File: src/rtl/rsa_crypt_pkg.sv
// Shared definitions for the RSA modular-exponentiation engine:
// operand width helper and controller state encoding.
package rsa_crypt_pkg;

  // Key, modulus and text are twice the prime width.
  function automatic int key_w(input int width);
    return 2 * width;
  endfunction

  typedef enum logic [1:0] {
    S_IDLE = 2'd0,
    S_CALC = 2'd1,
    S_OUT  = 2'd2
  } state_t;

endpackage

File: src/rtl/rsa_crypt_if.sv
// Job/result handshake between the text source/sink and the RSA engine.
interface rsa_crypt_if
  import rsa_crypt_pkg::*;
#(
  parameter int WIDTH = 4
);
  localparam int KW = key_w(WIDTH);

  logic          in_valid;
  logic          in_ready;
  logic [KW-1:0] in_text;
  logic [KW-1:0] in_key;
  logic [KW-1:0] in_n;
  logic          out_valid;
  logic [KW-1:0] out_text;

  modport master (
    output in_valid, in_text, in_key, in_n,
    input  in_ready, out_valid, out_text
  );

  modport slave (
    input  in_valid, in_text, in_key, in_n,
    output in_ready, out_valid, out_text
  );
endinterface

File: src/rtl/rsa_crypt_modmul.sv
// Combinational (a*b) mod n via shift-subtract reduction of the full product;
// result is forced to 0 when n==0.
module rsa_crypt_modmul
  import rsa_crypt_pkg::*;
#(
  parameter int WIDTH = 4
) (
  input  logic [key_w(WIDTH)-1:0] a,
  input  logic [key_w(WIDTH)-1:0] b,
  input  logic [key_w(WIDTH)-1:0] n,
  output logic [key_w(WIDTH)-1:0] r
);
  localparam int KW = key_w(WIDTH);
  localparam int PW = 2 * KW;

  logic [PW-1:0] prod;
  logic [KW:0]   rem;

  always_comb begin
    prod = PW'(a) * PW'(b);
    rem  = '0;
    // rem stays below n, so one conditional subtract per shifted bit suffices.
    for (int i = PW - 1; i >= 0; i--) begin
      rem = {rem[KW-1:0], prod[i]};
      if (rem >= {1'b0, n}) begin
        rem = rem - {1'b0, n};
      end
    end
    r = (n == '0) ? '0 : rem[KW-1:0];
  end
endmodule

File: src/rtl/rsa_crypt.sv
// RSA encrypt/decrypt engine: out_text = in_text^in_key mod in_n using
// right-to-left square-and-multiply, one exponent bit per cycle, fixed latency.
//
// state  | meaning
// S_IDLE | ready; capture operands on in_valid
// S_CALC | KEY_W square-and-multiply iterations
// S_OUT  | out_valid pulse, return to idle
module rsa_crypt
  import rsa_crypt_pkg::*;
#(
  parameter int WIDTH = 4
) (
  input  logic        clk,
  input  logic        rst,
  rsa_crypt_if.slave  bus
);
  localparam int KW = key_w(WIDTH);
  localparam int CW = $clog2(KW);

  state_t        state_q, state_d;
  logic [KW-1:0] base_q, acc_q, exp_q, n_q, out_text_q;
  logic [CW-1:0] count_q;
  logic          out_valid_q;

  logic [KW-1:0] mul_a, mul_b, sq_a, sq_b, mod_n;
  logic [KW-1:0] mul_res, sq_res, acc_next;
  logic          last_iter;

  // In idle the two reducers are borrowed for the capture-time reductions.
  always_comb begin
    mul_a = acc_q;
    mul_b = base_q;
    sq_a  = base_q;
    sq_b  = base_q;
    mod_n = n_q;
    if (state_q == S_IDLE) begin
      mul_a = KW'(1);
      mul_b = KW'(1);
      sq_a  = bus.in_text;
      sq_b  = KW'(1);
      mod_n = bus.in_n;
    end
  end

  rsa_crypt_modmul #(.WIDTH(WIDTH)) u_mul (
    .a (mul_a),
    .b (mul_b),
    .n (mod_n),
    .r (mul_res)
  );

  rsa_crypt_modmul #(.WIDTH(WIDTH)) u_sq (
    .a (sq_a),
    .b (sq_b),
    .n (mod_n),
    .r (sq_res)
  );

  assign acc_next  = exp_q[0] ? mul_res : acc_q;
  assign last_iter = (count_q == CW'(KW - 1));

  always_ff @(posedge clk or posedge rst) begin
    if (rst) begin
      state_q <= S_IDLE;
    end else begin
      state_q <= state_d;
    end
  end

  always_comb begin
    state_d = state_q;
    case (state_q)
      S_IDLE:  if (bus.in_valid) state_d = S_CALC;
      S_CALC:  if (last_iter) state_d = S_OUT;
      S_OUT:   state_d = S_IDLE;
      default: state_d = S_IDLE;
    endcase
  end

  always_ff @(posedge clk or posedge rst) begin
    if (rst) begin
      base_q      <= '0;
      acc_q       <= '0;
      exp_q       <= '0;
      n_q         <= '0;
      count_q     <= '0;
      out_text_q  <= '0;
      out_valid_q <= 1'b0;
    end else begin
      out_valid_q <= 1'b0;
      case (state_q)
        S_IDLE: begin
          if (bus.in_valid) begin
            n_q     <= bus.in_n;
            exp_q   <= bus.in_key;
            base_q  <= sq_res;
            acc_q   <= mul_res;
            count_q <= '0;
          end
        end
        S_CALC: begin
          acc_q   <= acc_next;
          base_q  <= sq_res;
          exp_q   <= exp_q >> 1;
          count_q <= count_q + CW'(1);
          if (last_iter) begin
            out_text_q  <= acc_next;
            out_valid_q <= 1'b1;
          end
        end
        default: ;
      endcase
    end
  end

  assign bus.in_ready  = (state_q == S_IDLE);
  assign bus.out_valid = out_valid_q;
  assign bus.out_text  = out_text_q;
endmodule

File: src/flat_wrapper.sv
// flat-port wrapper written by rule: the top's interface ports become plain ports
module rsa_crypt_flat import rsa_crypt_pkg::*;
#(
  parameter int WIDTH = 4
)
  (clk, rst, bus_in_valid, bus_in_text, bus_in_key, bus_in_n, bus_in_ready, bus_out_valid, bus_out_text);
  rsa_crypt_if #(.WIDTH(WIDTH)) bus_i ();
  input  logic clk;
  input  logic rst;
  input wire logic [$bits(bus_i.in_valid)-1:0] bus_in_valid;
  input wire logic [$bits(bus_i.in_text)-1:0] bus_in_text;
  input wire logic [$bits(bus_i.in_key)-1:0] bus_in_key;
  input wire logic [$bits(bus_i.in_n)-1:0] bus_in_n;
  output wire logic [$bits(bus_i.in_ready)-1:0] bus_in_ready;
  output wire logic [$bits(bus_i.out_valid)-1:0] bus_out_valid;
  output wire logic [$bits(bus_i.out_text)-1:0] bus_out_text;
  assign bus_i.in_valid = bus_in_valid;
  assign bus_i.in_text = bus_in_text;
  assign bus_i.in_key = bus_in_key;
  assign bus_i.in_n = bus_in_n;
  assign bus_in_ready = bus_i.in_ready;
  assign bus_out_valid = bus_i.out_valid;
  assign bus_out_text = bus_i.out_text;
  rsa_crypt #(.WIDTH(WIDTH)) u_core (.clk(clk), .rst(rst), .bus(bus_i));
endmodule
File: config.mk
export PLATFORM = asap7
export DESIGN_NAME = rsa_crypt_flat
export DESIGN_NICKNAME = d
export VERILOG_FILES = /design/src/rtl/rsa_crypt_pkg.sv /design/src/rtl/rsa_crypt_if.sv /design/src/rtl/rsa_crypt_modmul.sv /design/src/rtl/rsa_crypt.sv /design/src/flat_wrapper.sv
export SDC_FILE = /design/constraint.sdc
export NUM_CORES = 1
export LEC_CHECK = 0
export BUFFER_PORTS_ARGS = -buffer_cell BUFx2_ASAP7_75t_R
export CORE_ASPECT_RATIO = 0.8
export CORE_MARGIN = 2
export CORE_UTILIZATION = 50
export CORNER = BC
export DETAILED_ROUTE_END_ITERATION = 7
export PLACE_DENSITY = 0.68
export SETUP_SLACK_MARGIN = 50.0
export SYNTH_ARGS = -nofsm -noshare
export SYNTH_HDL_FRONTEND = slang
export SYNTH_HIERARCHICAL = 1
export SYNTH_MINIMUM_KEEP_SIZE = 0
export SYNTH_SLANG_ARGS = --single-unit
File: constraint.sdc
# times in ps, capacitances in fF
create_clock -name clk -period 3730 [get_ports clk]
set_input_delay 559.5 -clock clk [delete_from_list [all_inputs] [get_ports clk]]
set_output_delay 559.5 -clock clk [all_outputs]
set_load 2 [all_outputs]
Yosys cells after proc, flatten, opt, wreduce, memory -nomap -nowiden:

Cells that the tools add are included.

* add/sub/neg operators: 33
* order comparisons: 32
* equality and inequality tests: 4
* multiplexer cells: 52
* reductions and logical operators: 7
* $mul: 2

Operators by type and width (count)
* 8-bit two-way mux: 42
* 9-bit by 8-bit greater-or-equal comparator with 1-bit output: 30
* 8-bit subtractor: 30
* 8-bit case mux with 2 select lines: 3
* 8-bit by 8-bit multiplier with 16-bit output: 2
* 1-bit by 8-bit greater-or-equal comparator with 1-bit output: 2
* 1-bit by 8-bit subtractor with 8-bit output: 2
* 8-bit zero test: 1
* 2-bit AND reduction: 4
* 3-bit case mux with 2 select lines: 1
* 2-bit two-way mux: 2
* 2-bit case mux with 2 select lines: 1
* 3-bit by 1-bit adder with 3-bit output (second input constant): 1
* 3-bit equality test (second input constant): 1
* 3-bit two-way mux: 1
* 2-bit by 1-bit equality test with 1-bit output (second input constant): 1
* 2-bit zero test: 1
* 1-bit two-way mux: 2
* 2-bit by 1-bit != test with 1-bit output (second input constant): 1
* 2-bit != test (second input constant): 1
* 2-bit nonzero test: 1

* output and inout bits: 10
* word-level logic and storage cells: 138
* input bits: 27
* bits in registers: 46

Logic depth before layout (Yosys ltp):

Gate-level depths: netlist (run 1).

* depth in word-level cells: 38
* depth in mapped cells: 131
* mapped depth without buffers: 122

Modules after synthesis:

The synthesis (run 1) kept the hierarchy.

Modules (own cells, without submodules)
* rsa_crypt_modmul at u_core.u_mul: seq. area each 0.000 µm², area each 192.296 µm², instances 1, cells an instance 1677
* rsa_crypt_modmul at u_core.u_sq: seq. area each 0.000 µm², area each 190.531 µm², instances 1, cells an instance 1694
* rsa_crypt: seq. area each 17.438 µm², area each 35.969 µm², instances 1, cells an instance 249

Least setup slack after synthesis (run 1):

OpenSTA, ideal clock, no wires.

* kind: input to register
* start: input bus_in_text[1]
* end: register u_core.base_q[6]
* buffers on the path: 3
* setup slack: 562.0 ps
* arrival time: 3153.4 ps
* stages: 118
* setup time: 14.6 ps
* required time: 3715.4 ps
* cell sequence: AO21x1 > BUFx2 > AND2x2 > AND3x1 > FAx1 > XOR2x2 > FAx1 > FAx1 > INVx1 > FAx1 > INVx1 > FAx1 > INVx1 > OA22x2 > AO221x1 > AO32x1 > AO21x1 > AOI211x1 > [82 not listed] > XNOR2x2 > OA31x2 > OR4x1 > OR3x1 > AO21x1 > XNOR2x2 > FAx1 > INVx1 > FAx1 > NAND2x1 > AND2x2 > AO221x1 > AO32x1 > OR3x1 > AOI211x1 > OA211x2 > OA21x2 > OA21x2

* word-level cells in the longest chain between the ends: 37
* elaborated cells between the ends (all ways): 53
* classes of those cells: add/sub: 16; mul: 1; order compare: 16; mux: 20

Ends and longest elaborated chain
* from (decl): line flat_wrapper.sv:11 `input wire logic [$bits(bus_i.in_text)-1:0] bus_in_text;`
* 8-bit two-way mux (*): line rsa_crypt.sv:36 `if (state_q == S_IDLE) begin`
* 8-bit by 8-bit multiplier with 16-bit output (*): line rsa_crypt_modmul.sv:20 `prod = PW'(a) * PW'(b);`
* 1-bit by 8-bit subtractor with 8-bit output or 1-bit by 8-bit greater-or-equal comparator with 1-bit output (tied branches): line rsa_crypt_modmul.sv:26, rsa_crypt_modmul.sv:25
* 8-bit two-way mux: line rsa_crypt_modmul.sv:25 `if (rem >= {1'b0, n}) begin`
* 8-bit subtractor or 9-bit by 8-bit greater-or-equal comparator with 1-bit output (tied branches): line rsa_crypt_modmul.sv:26, rsa_crypt_modmul.sv:25
* 8-bit two-way mux: line rsa_crypt_modmul.sv:25
* 8-bit subtractor or 9-bit by 8-bit greater-or-equal comparator with 1-bit output (tied branches): line rsa_crypt_modmul.sv:26, rsa_crypt_modmul.sv:25
* 8-bit two-way mux: line rsa_crypt_modmul.sv:25
* [22 not listed]
* 9-bit by 8-bit greater-or-equal comparator with 1-bit output or 8-bit subtractor (tied branches): line rsa_crypt_modmul.sv:25, rsa_crypt_modmul.sv:26
* 8-bit two-way mux (*): line rsa_crypt_modmul.sv:25
* 8-bit subtractor or 9-bit by 8-bit greater-or-equal comparator with 1-bit output (tied branches): line rsa_crypt_modmul.sv:26, rsa_crypt_modmul.sv:25
* 8-bit two-way mux (*): line rsa_crypt_modmul.sv:25
* 8-bit two-way mux (*): line rsa_crypt_modmul.sv:29 `r = (n == '0) ? '0 : rem[KW-1:0];`
* net u_core.sq_res[6]: line rsa_crypt.sv:26 `logic [KW-1:0] mul_res, sq_res, acc_next;`
* 8-bit two-way mux: line rsa_crypt.sv:93 `if (bus.in_valid) begin`
* 8-bit case mux with 2 select lines (*): line rsa_crypt.sv:91 `case (state_q)`
* to (signal assigned): line rsa_crypt.sv:96 `base_q <= sq_res;`
* to (signal assigned): line rsa_crypt.sv:103 `base_q <= sq_res;`
* to (decl): line rsa_crypt.sv:21 `logic [KW-1:0] base_q, acc_q, exp_q, n_q, out_text_q;`

Mark *: on every way through the listed nets, which the timed path passes. The rest lies on a longest branch. The select of a mux whose other input is x is not followed.
A chain may end at the register's enable or synchronous reset.

Worst setup path in the final report (run 1):

* start: input bus_in_text[1]
* end: register u_core.base_q[6]

* word-level cells in the longest chain between the ends: 37
* elaborated cells between the ends (all ways): 53
* classes of those cells: add/sub: 16; mul: 1; order compare: 16; mux: 20

Ends and longest elaborated chain
* 8-bit two-way mux (*): line rsa_crypt.sv:36
* net u_core.sq_a[1]: line rsa_crypt.sv:25 `logic [KW-1:0] mul_a, mul_b, sq_a, sq_b, mod_n;`
* 8-bit by 8-bit multiplier with 16-bit output (*): line rsa_crypt_modmul.sv:20
* 1-bit by 8-bit subtractor with 8-bit output or 1-bit by 8-bit greater-or-equal comparator with 1-bit output (tied branches): line rsa_crypt_modmul.sv:26, rsa_crypt_modmul.sv:25
* 8-bit two-way mux: line rsa_crypt_modmul.sv:25
* 8-bit subtractor or 9-bit by 8-bit greater-or-equal comparator with 1-bit output (tied branches): line rsa_crypt_modmul.sv:26, rsa_crypt_modmul.sv:25
* 8-bit two-way mux: line rsa_crypt_modmul.sv:25
* 8-bit subtractor or 9-bit by 8-bit greater-or-equal comparator with 1-bit output (tied branches): line rsa_crypt_modmul.sv:26, rsa_crypt_modmul.sv:25
* [23 not listed]
* 9-bit by 8-bit greater-or-equal comparator with 1-bit output or 8-bit subtractor (tied branches): line rsa_crypt_modmul.sv:25, rsa_crypt_modmul.sv:26
* 8-bit two-way mux (*): line rsa_crypt_modmul.sv:25
* 8-bit subtractor or 9-bit by 8-bit greater-or-equal comparator with 1-bit output (tied branches): line rsa_crypt_modmul.sv:26, rsa_crypt_modmul.sv:25
* 8-bit two-way mux (*): line rsa_crypt_modmul.sv:25
* 8-bit two-way mux (*): line rsa_crypt_modmul.sv:29
* net u_core.sq_res[6]: line rsa_crypt.sv:26
* 8-bit two-way mux: line rsa_crypt.sv:93
* 8-bit case mux with 2 select lines (*): line rsa_crypt.sv:91

Marked as above.

==> summary.md, run 1 <==
| Metric | Value |
|---|---|
| Status | `finished clean` |
| Core area | `828.3 um2` |
| Row Count | `95` |
| TritonCTS clock tree | `done` |
| Distinct cells, synth | `63` |
| Synth async-reset ratio | `1.000` |
| Setup Skew | `3.526 ps` |
| Largest stage delay, worst path | `76 ps` |
| Post-DP HPWL | `7.224 mm` |
| M4 Routed Length | `between 1 and 1.5 mm` |
| Max Buffers Root-to-Sink | `2` |
| Register area share after synthesis | `0.04164` |
| Die Area | `1087 um2` |
| Startpoint Class | `input port` |
| Crit path capture type | `flip-flop` |
| First-pass GRT wire length | `14.93 mm` |
| Worst Max-Slew Pin Slew | `239.5 ps` |
| Vias in the first global route | `28438` |
| Setup WS pre-CTS | `256.5 ps` |
| Synth area leader | `XNOR2x2` |
| Final Hold Vio Count | `0` |
| Htree depth | `2` |
| CTS Root Cell | `BUFx8` |
| Antenna diode count | `0` |
| Ranking of synthesized cells by area | `XNOR2x2, AND2x2, NAND2x1` |
| First-iteration detailed-routing DRC count | `837` |
| Worst skew pair latency | `40 ps` |
| Aggregate global routing overflow | `0` |
| First-pass detailed-route iteration total | `5` |
| Postcts setup bufs | `0` |
| Part of the cycle the worst path needs | `0.9291` |
| Post-cts gate resize count | `0` |
| Yosys top cell area share | `0.09842` |
| Cts hold-fix bufs | `0` |
| CP Data Arrival Time | `3492 ps` |
| Chip Height | `29.89 um` |
| Req. time, crit path | `3756 ps` |
| NumNets Final | `3625` |
| CP Max Fanout | `25` |
| Num ports | `37` |
| M2 WL | `4.254 mm` |
| Setup-failing EPs final | `0` |
| M3 WL | `~4.3 mm` |
| Routed vias/inst | `9.041` |
| Chip width | `36.36 um` |
| Worst Hold Class | `reg -> reg` |
| Global Route Usage Sum | `0.1014` |
| Largest net degree at the start of global routing | `between 100 and 150` |
| Final setup TNS | `0 ps` |
| Syn Area/Cell | `0.1157 um2` |
| Clk pin slew, worst setup/hold paths | `between 15 and 20 ps` |
| Drt total wl | `9.703 mm` |
| RSZ-0062 raised after global routing | `no` |
| Fmax | `0.2886 GHz` |
| GPL Wtd Cong | `0.5992` |
| Max Cap Viol | `0` |
| Final min period | `3465 ps` |
| Final ANT Viol Nets | `0` |
| CTS buffer count | `5` |
| Synth warnings | `35` |
| Crit Path Class | `in -> reg` |
| Top delay family on crit path | `compound AO/OA/AOI/OAI gates` |
| Synthesized instance count | `3620` |
| Dominant synthesized flop cell | `DFFASRHQNx1` |
| Slowest-stage cell, CP | `AO32x1` |
| Share of cells above drive strength 1 | `0.4035` |
| I/O Buffers | `36` |
| Max_slew headroom | `0.2516` |
| Starting density of the core | `0.5056` |
| Top cell by count, worst path | `FAx1` |
| Slew Viols, Final | `0` |
| Yosys reg bits | `46` |
| Avg WL per Cell | `2.596 um` |
| Buf+Inv Stages, Crit Path | `9` |
| Final worst-path setup slack | `264.6 ps` |
| Layout area overhead | `-1.285%` |
| Mapped Area | `approximately 420 um2` |
| Via count | `33785` |
| Number of remaining DRC errors | `0` |
| Num Clock Sinks | `46` |
## synthesized netlist by cell type (all sizes together), types with 46 or more instances
cell / n
AND2: 311
AND3: 148
AND4: 68
AO21: 268
AO211: 61
AO221: 57
AOI21: 87
AOI211: 64
BUF: 230
DFFASRHQN: 46
FA: 100
INV: 251
MAJ: 80
NAND2: 267
NAND3: 47
NOR2: 129
OA21: 183
OA211: 101
OA31: 49
OAI21: 90
OR2: 134
OR3: 176
OR4: 72
XNOR2: 271
XOR2: 58
## state kept, by name, indices dropped and copies added (netlist names)
register,flops
u_core/bus.out_valid,1
u_core/exp_q,8
u_core/state_q,2
u_core/acc_q,8
u_core/count_q,3
u_core/base_q,8
u_core/bus.out_text,8
u_core/n_q,8
## kinds of logic after synthesis
| family | synth area share |
|---|---|
| adders and majority gates | 0.07381 |
| buffers and inverters | 0.07495 |
| DFF | 0.04164 |
| other | 0.0001044 |
| xor gates and xnor gates | 0.1265 |
| AOI/OAI and AO/OA | 0.3590 |
| and+or+nand+nor | 0.3240 |
## worst paths after layout
check                      cells after the start         startpoint                 to  slack, ps
max in group asynchronous                      3                rst      u_core/n_q[6]       3150
setup / recovery                             108     bus_in_text[1]   u_core/base_q[6]        265
min in group asynchronous                      3                rst  u_core/state_q[1]        551
hold reg to reg                                1    u_core/exp_q[5]    u_core/exp_q[5]         39
hold / removal                                 1    u_core/exp_q[5]    u_core/exp_q[5]         39
setup reg to reg                             109  u_core/state_q[0]   u_core/base_q[6]        480
## per-stage QoR
step	utilization	hold slack [ps]	cells	cell area [um2]
after floorplan	-	37.73	3665	420.8
after global placement	0.4975	38.64	3729	412.0
after detailed placement	0.4975	39.16	3729	412.0
after CTS	0.4991	39.36	3737	413.4
after global routing	0.4991	40.51	3737	413.4
final	0.4991	38.87	3737	413.4
## layout by cell type, fill, tap and decap left out, drive strengths merged, types with 64 or more instances in the layout
cell type	synthesis	layout
OAI21	90	90
OR4	72	72
NOR2	129	129
MAJ	80	80
FA	100	100
OR3	176	176
INV	251	253
XNOR2	271	271
AOI21	87	87
OA211	101	101
NAND2	267	267
OR2	134	134
AOI211	64	64
AND3	148	148
AND2	311	311
OA21	183	183
AND4	68	68
AO21	268	268
## area by class of cell
cell class                 count  area, um2
tie                           46      2.012
sequential                    46      17.44
clock buffer                   5     0.8748
tap                          238      6.940
inverter                     251      11.18
multi-input combinational   3092      369.9
fill                        4460      414.9
clock inverter                 3     0.4957
timing repair buffer          56      4.549
## layer usage
layer,vias up,part of all wire,track usage
M4,78,0.11,0.01365
M2,18905,0.44,0.2881
M5,2,0.0060,0.004344
M1,12588,-,-
M7,-,0,0
M6,0,0.00010,0
M3,2212,0.45,0.1858
Power of run 1 is left out: the tool's default activity adds up to more than one toggle a clock period on the data nets, which glitch-free logic cannot reach.
==> inputs of run 2 (changes only) <==
--- a/config.mk
+++ b/config.mk
@@ -12,6 +12,7 @@
 export CORNER = BC
 export DETAILED_ROUTE_END_ITERATION = 7
 export PLACE_DENSITY = 0.68
+export RECOVER_POWER = 100
 export SETUP_SLACK_MARGIN = 50.0
 export SYNTH_ARGS = -nofsm -noshare
 export SYNTH_HDL_FRONTEND = slang
==> summary.md, run 2 (synthesized netlist as in run 1, its figures left out) <==
| Metric | Value |
|---|---|
| Crit path capture type | `flip-flop` |
| Final core utilization | `0.4988` |
| Top layer in use | `M5` |
| Commonest cells after routing, fill and taps aside | `AND2x2, NAND2x1, AO21x1` |
| First-pass detailed-route iteration total | `4` |
| Top delay family on crit path | `compound AO/OA/AOI/OAI gates` |
| Vias in the first global route | `28438` |
| RSZ-0062 raised after global routing | `no` |
| M3 WL | `4.359 mm` |
| Chip Height | `29.89 um` |
| CP Max Fanout | `25` |
| Hold-critical path depth | `1` |
| Hold_sp | `u_core/exp_q[5]` |
| Worst Max-Slew Pin Slew | `245.8 ps` |
| Avg WL per Cell | `2.601 um` |
| Postcts setup bufs | `0` |
| Register-to-register setup slack | `335 ps` |
| TritonCTS clock tree | `done` |
| Row Count | `95` |
| Fillers | `4466` |
| Die Area | `1087 um2` |
| Setup Skew | `3.620 ps` |
| NumNets Final | `3625` |
| Crit Path Class | `in -> reg` |
| Max Cap Viol | `0` |
| Req. time, crit path | `between 3000 and 4000 ps` |
| Max_slew headroom | `0.2320` |
| Worst r2r src | `u_core/state_q[0]` |
| M2 WL | `4.255 mm` |
| Core area | `828.3 um2` |
| GPL Wtd Cong | `0.5992` |
| Slowest-stage cell, CP | `AO32x1` |
| M4 Routed Length | `~1.1 mm` |
| Antenna diode count | `0` |
| Num Clock Sinks | `46` |
| Buf+Inv Stages, Crit Path | `9` |
| CP Data Arrival Time | `3513 ps` |
| I/O Buffers | `36` |
| Global Route Usage Sum | `0.1014` |
| Commonest non-fill, non-tap cell in the layout | `AND2x2` |
| Htree depth | `2` |
| Chip width | `36.36 um` |
| Post-DP HPWL | `between 7 and 8 mm` |
| Worst skew pair latency | `40 ps` |
| Final ANT Viol Nets | `0` |
| Routed vias/inst | `9.053` |
| Drt total wl | `9.719 mm` |
| CTS buffer count | `5` |
| Max Buffers Root-to-Sink | `2` |
| Clk pin slew, worst setup/hold paths | `15 ps` |
| Number of remaining DRC errors | `0` |
| Share of cells above drive strength 1 | `0.4007` |
| Largest stage delay, worst path | `76 ps` |
| Multi-input gate area | `369.7 um2` |
| Post-cts gate resize count | `0` |
| Via count | `33831` |
| Register Area | `17.44 um2` |
| CTS Root Cell | `BUFx8` |
| Aggregate global routing overflow | `0` |
| Status | `finished clean` |
| Cts hold-fix bufs | `0` |
| Part of the cycle the worst path needs | `0.9347` |
| Fmax | `about 0.29 GHz` |
| Setup-failing EPs final | `0` |
| Worst Hold Class | `reg -> reg` |
| R2R cell count | `between 100 and 150` |
| Num ports | `37` |
| Final setup TNS | `0 ps` |
| Final min period | `3487 ps` |
| First-iteration detailed-routing DRC count | `around 850` |
| R2r endpoint | `u_core/base_q[6]` |
| Hold endpoint | `u_core/exp_q[5]` |
| Slew Viols, Final | `0` |
| Final Hold Vio Count | `0` |
| Layout area overhead | `-1.358%` |
| Largest net degree at the start of global routing | `106` |
| Startpoint Class | `input port` |
| First-pass GRT wire length | `14.93 mm` |
| Starting density of the core | `0.5056` |
-- run 2: cell types whose count changed in the layout (fill, tap and decap cells not counted), moves of 2 or more --
| cell | change |
|---|---|
| AO21x1 | +3 |
| AO21x2 | -3 |
| INVx1 | +3 |
| NAND2x1 | +2 |
| NAND2x2 | -2 |
-- run 2: area by class of cell --
| type | count | area share |
|---|---|---|
| multi-input cells | 3092 | 0.8950 |
| flip-flops and latches | 46 | 0.04221 |
| inverters | 251 | 0.02682 |
| well taps | 238 | 0.01680 |
| repair buffers | 56 | 0.01098 |
| tie cells | 46 | 0.004870 |
| clock buffers | 5 | 0.002118 |
| clock inverters | 3 | 0.001200 |
-- run 2: worst reg2reg max path, delay by kind of cell, from the launching register on --
family | cells | stage delay, ps
compound gates | 45 | 1335
xor+xnor | 14 | 371
fa+ha+maj | 12 | 370
buf+inv | 8 | 231
flops | 1 | 79
simple gates | 30 | 997
-- run 2: per-stage QoR --
stage,std cells,setup slack [ps],cell area (um2),hold WS (ps)
final,3737,243.4,413.1,38.86
after global routing,3737,158.7,413.1,40.51
after CTS,3737,294.5,413.4,39.36
after detailed placement,3729,256.5,412.0,39.16
after global placement,3729,288.6,412.0,38.64
after floorplan,3665,562.0,420.8,37.73
-- run 2: routing by layer --
layer,vias to the layer above,GRT usage
M1,12591,-
M5,0,0.004344
M4,60,0.01365
M2,19018,0.2881
M6,0,0
M7,-,0
M3,2162,0.1858
-- run 2: how the worst max path moves through the flow --
stage	startpoint	endpoint	slack, ps	cells after the start
final	bus_in_text[1]	u_core/base_q[6]	243	108
after global routing	bus_in_text[1]	u_core/base_q[6]	159	108
after CTS	bus_in_text[1]	u_core/base_q[6]	295	108
after detailed placement	bus_in_text[1]	u_core/base_q[6]	256	108
after global placement	bus_in_text[1]	u_core/base_q[6]	289	108
after floorplan	bus_in_text[1]	u_core/base_q[6]	562	118
Power of run 2 is left out for the same reason.
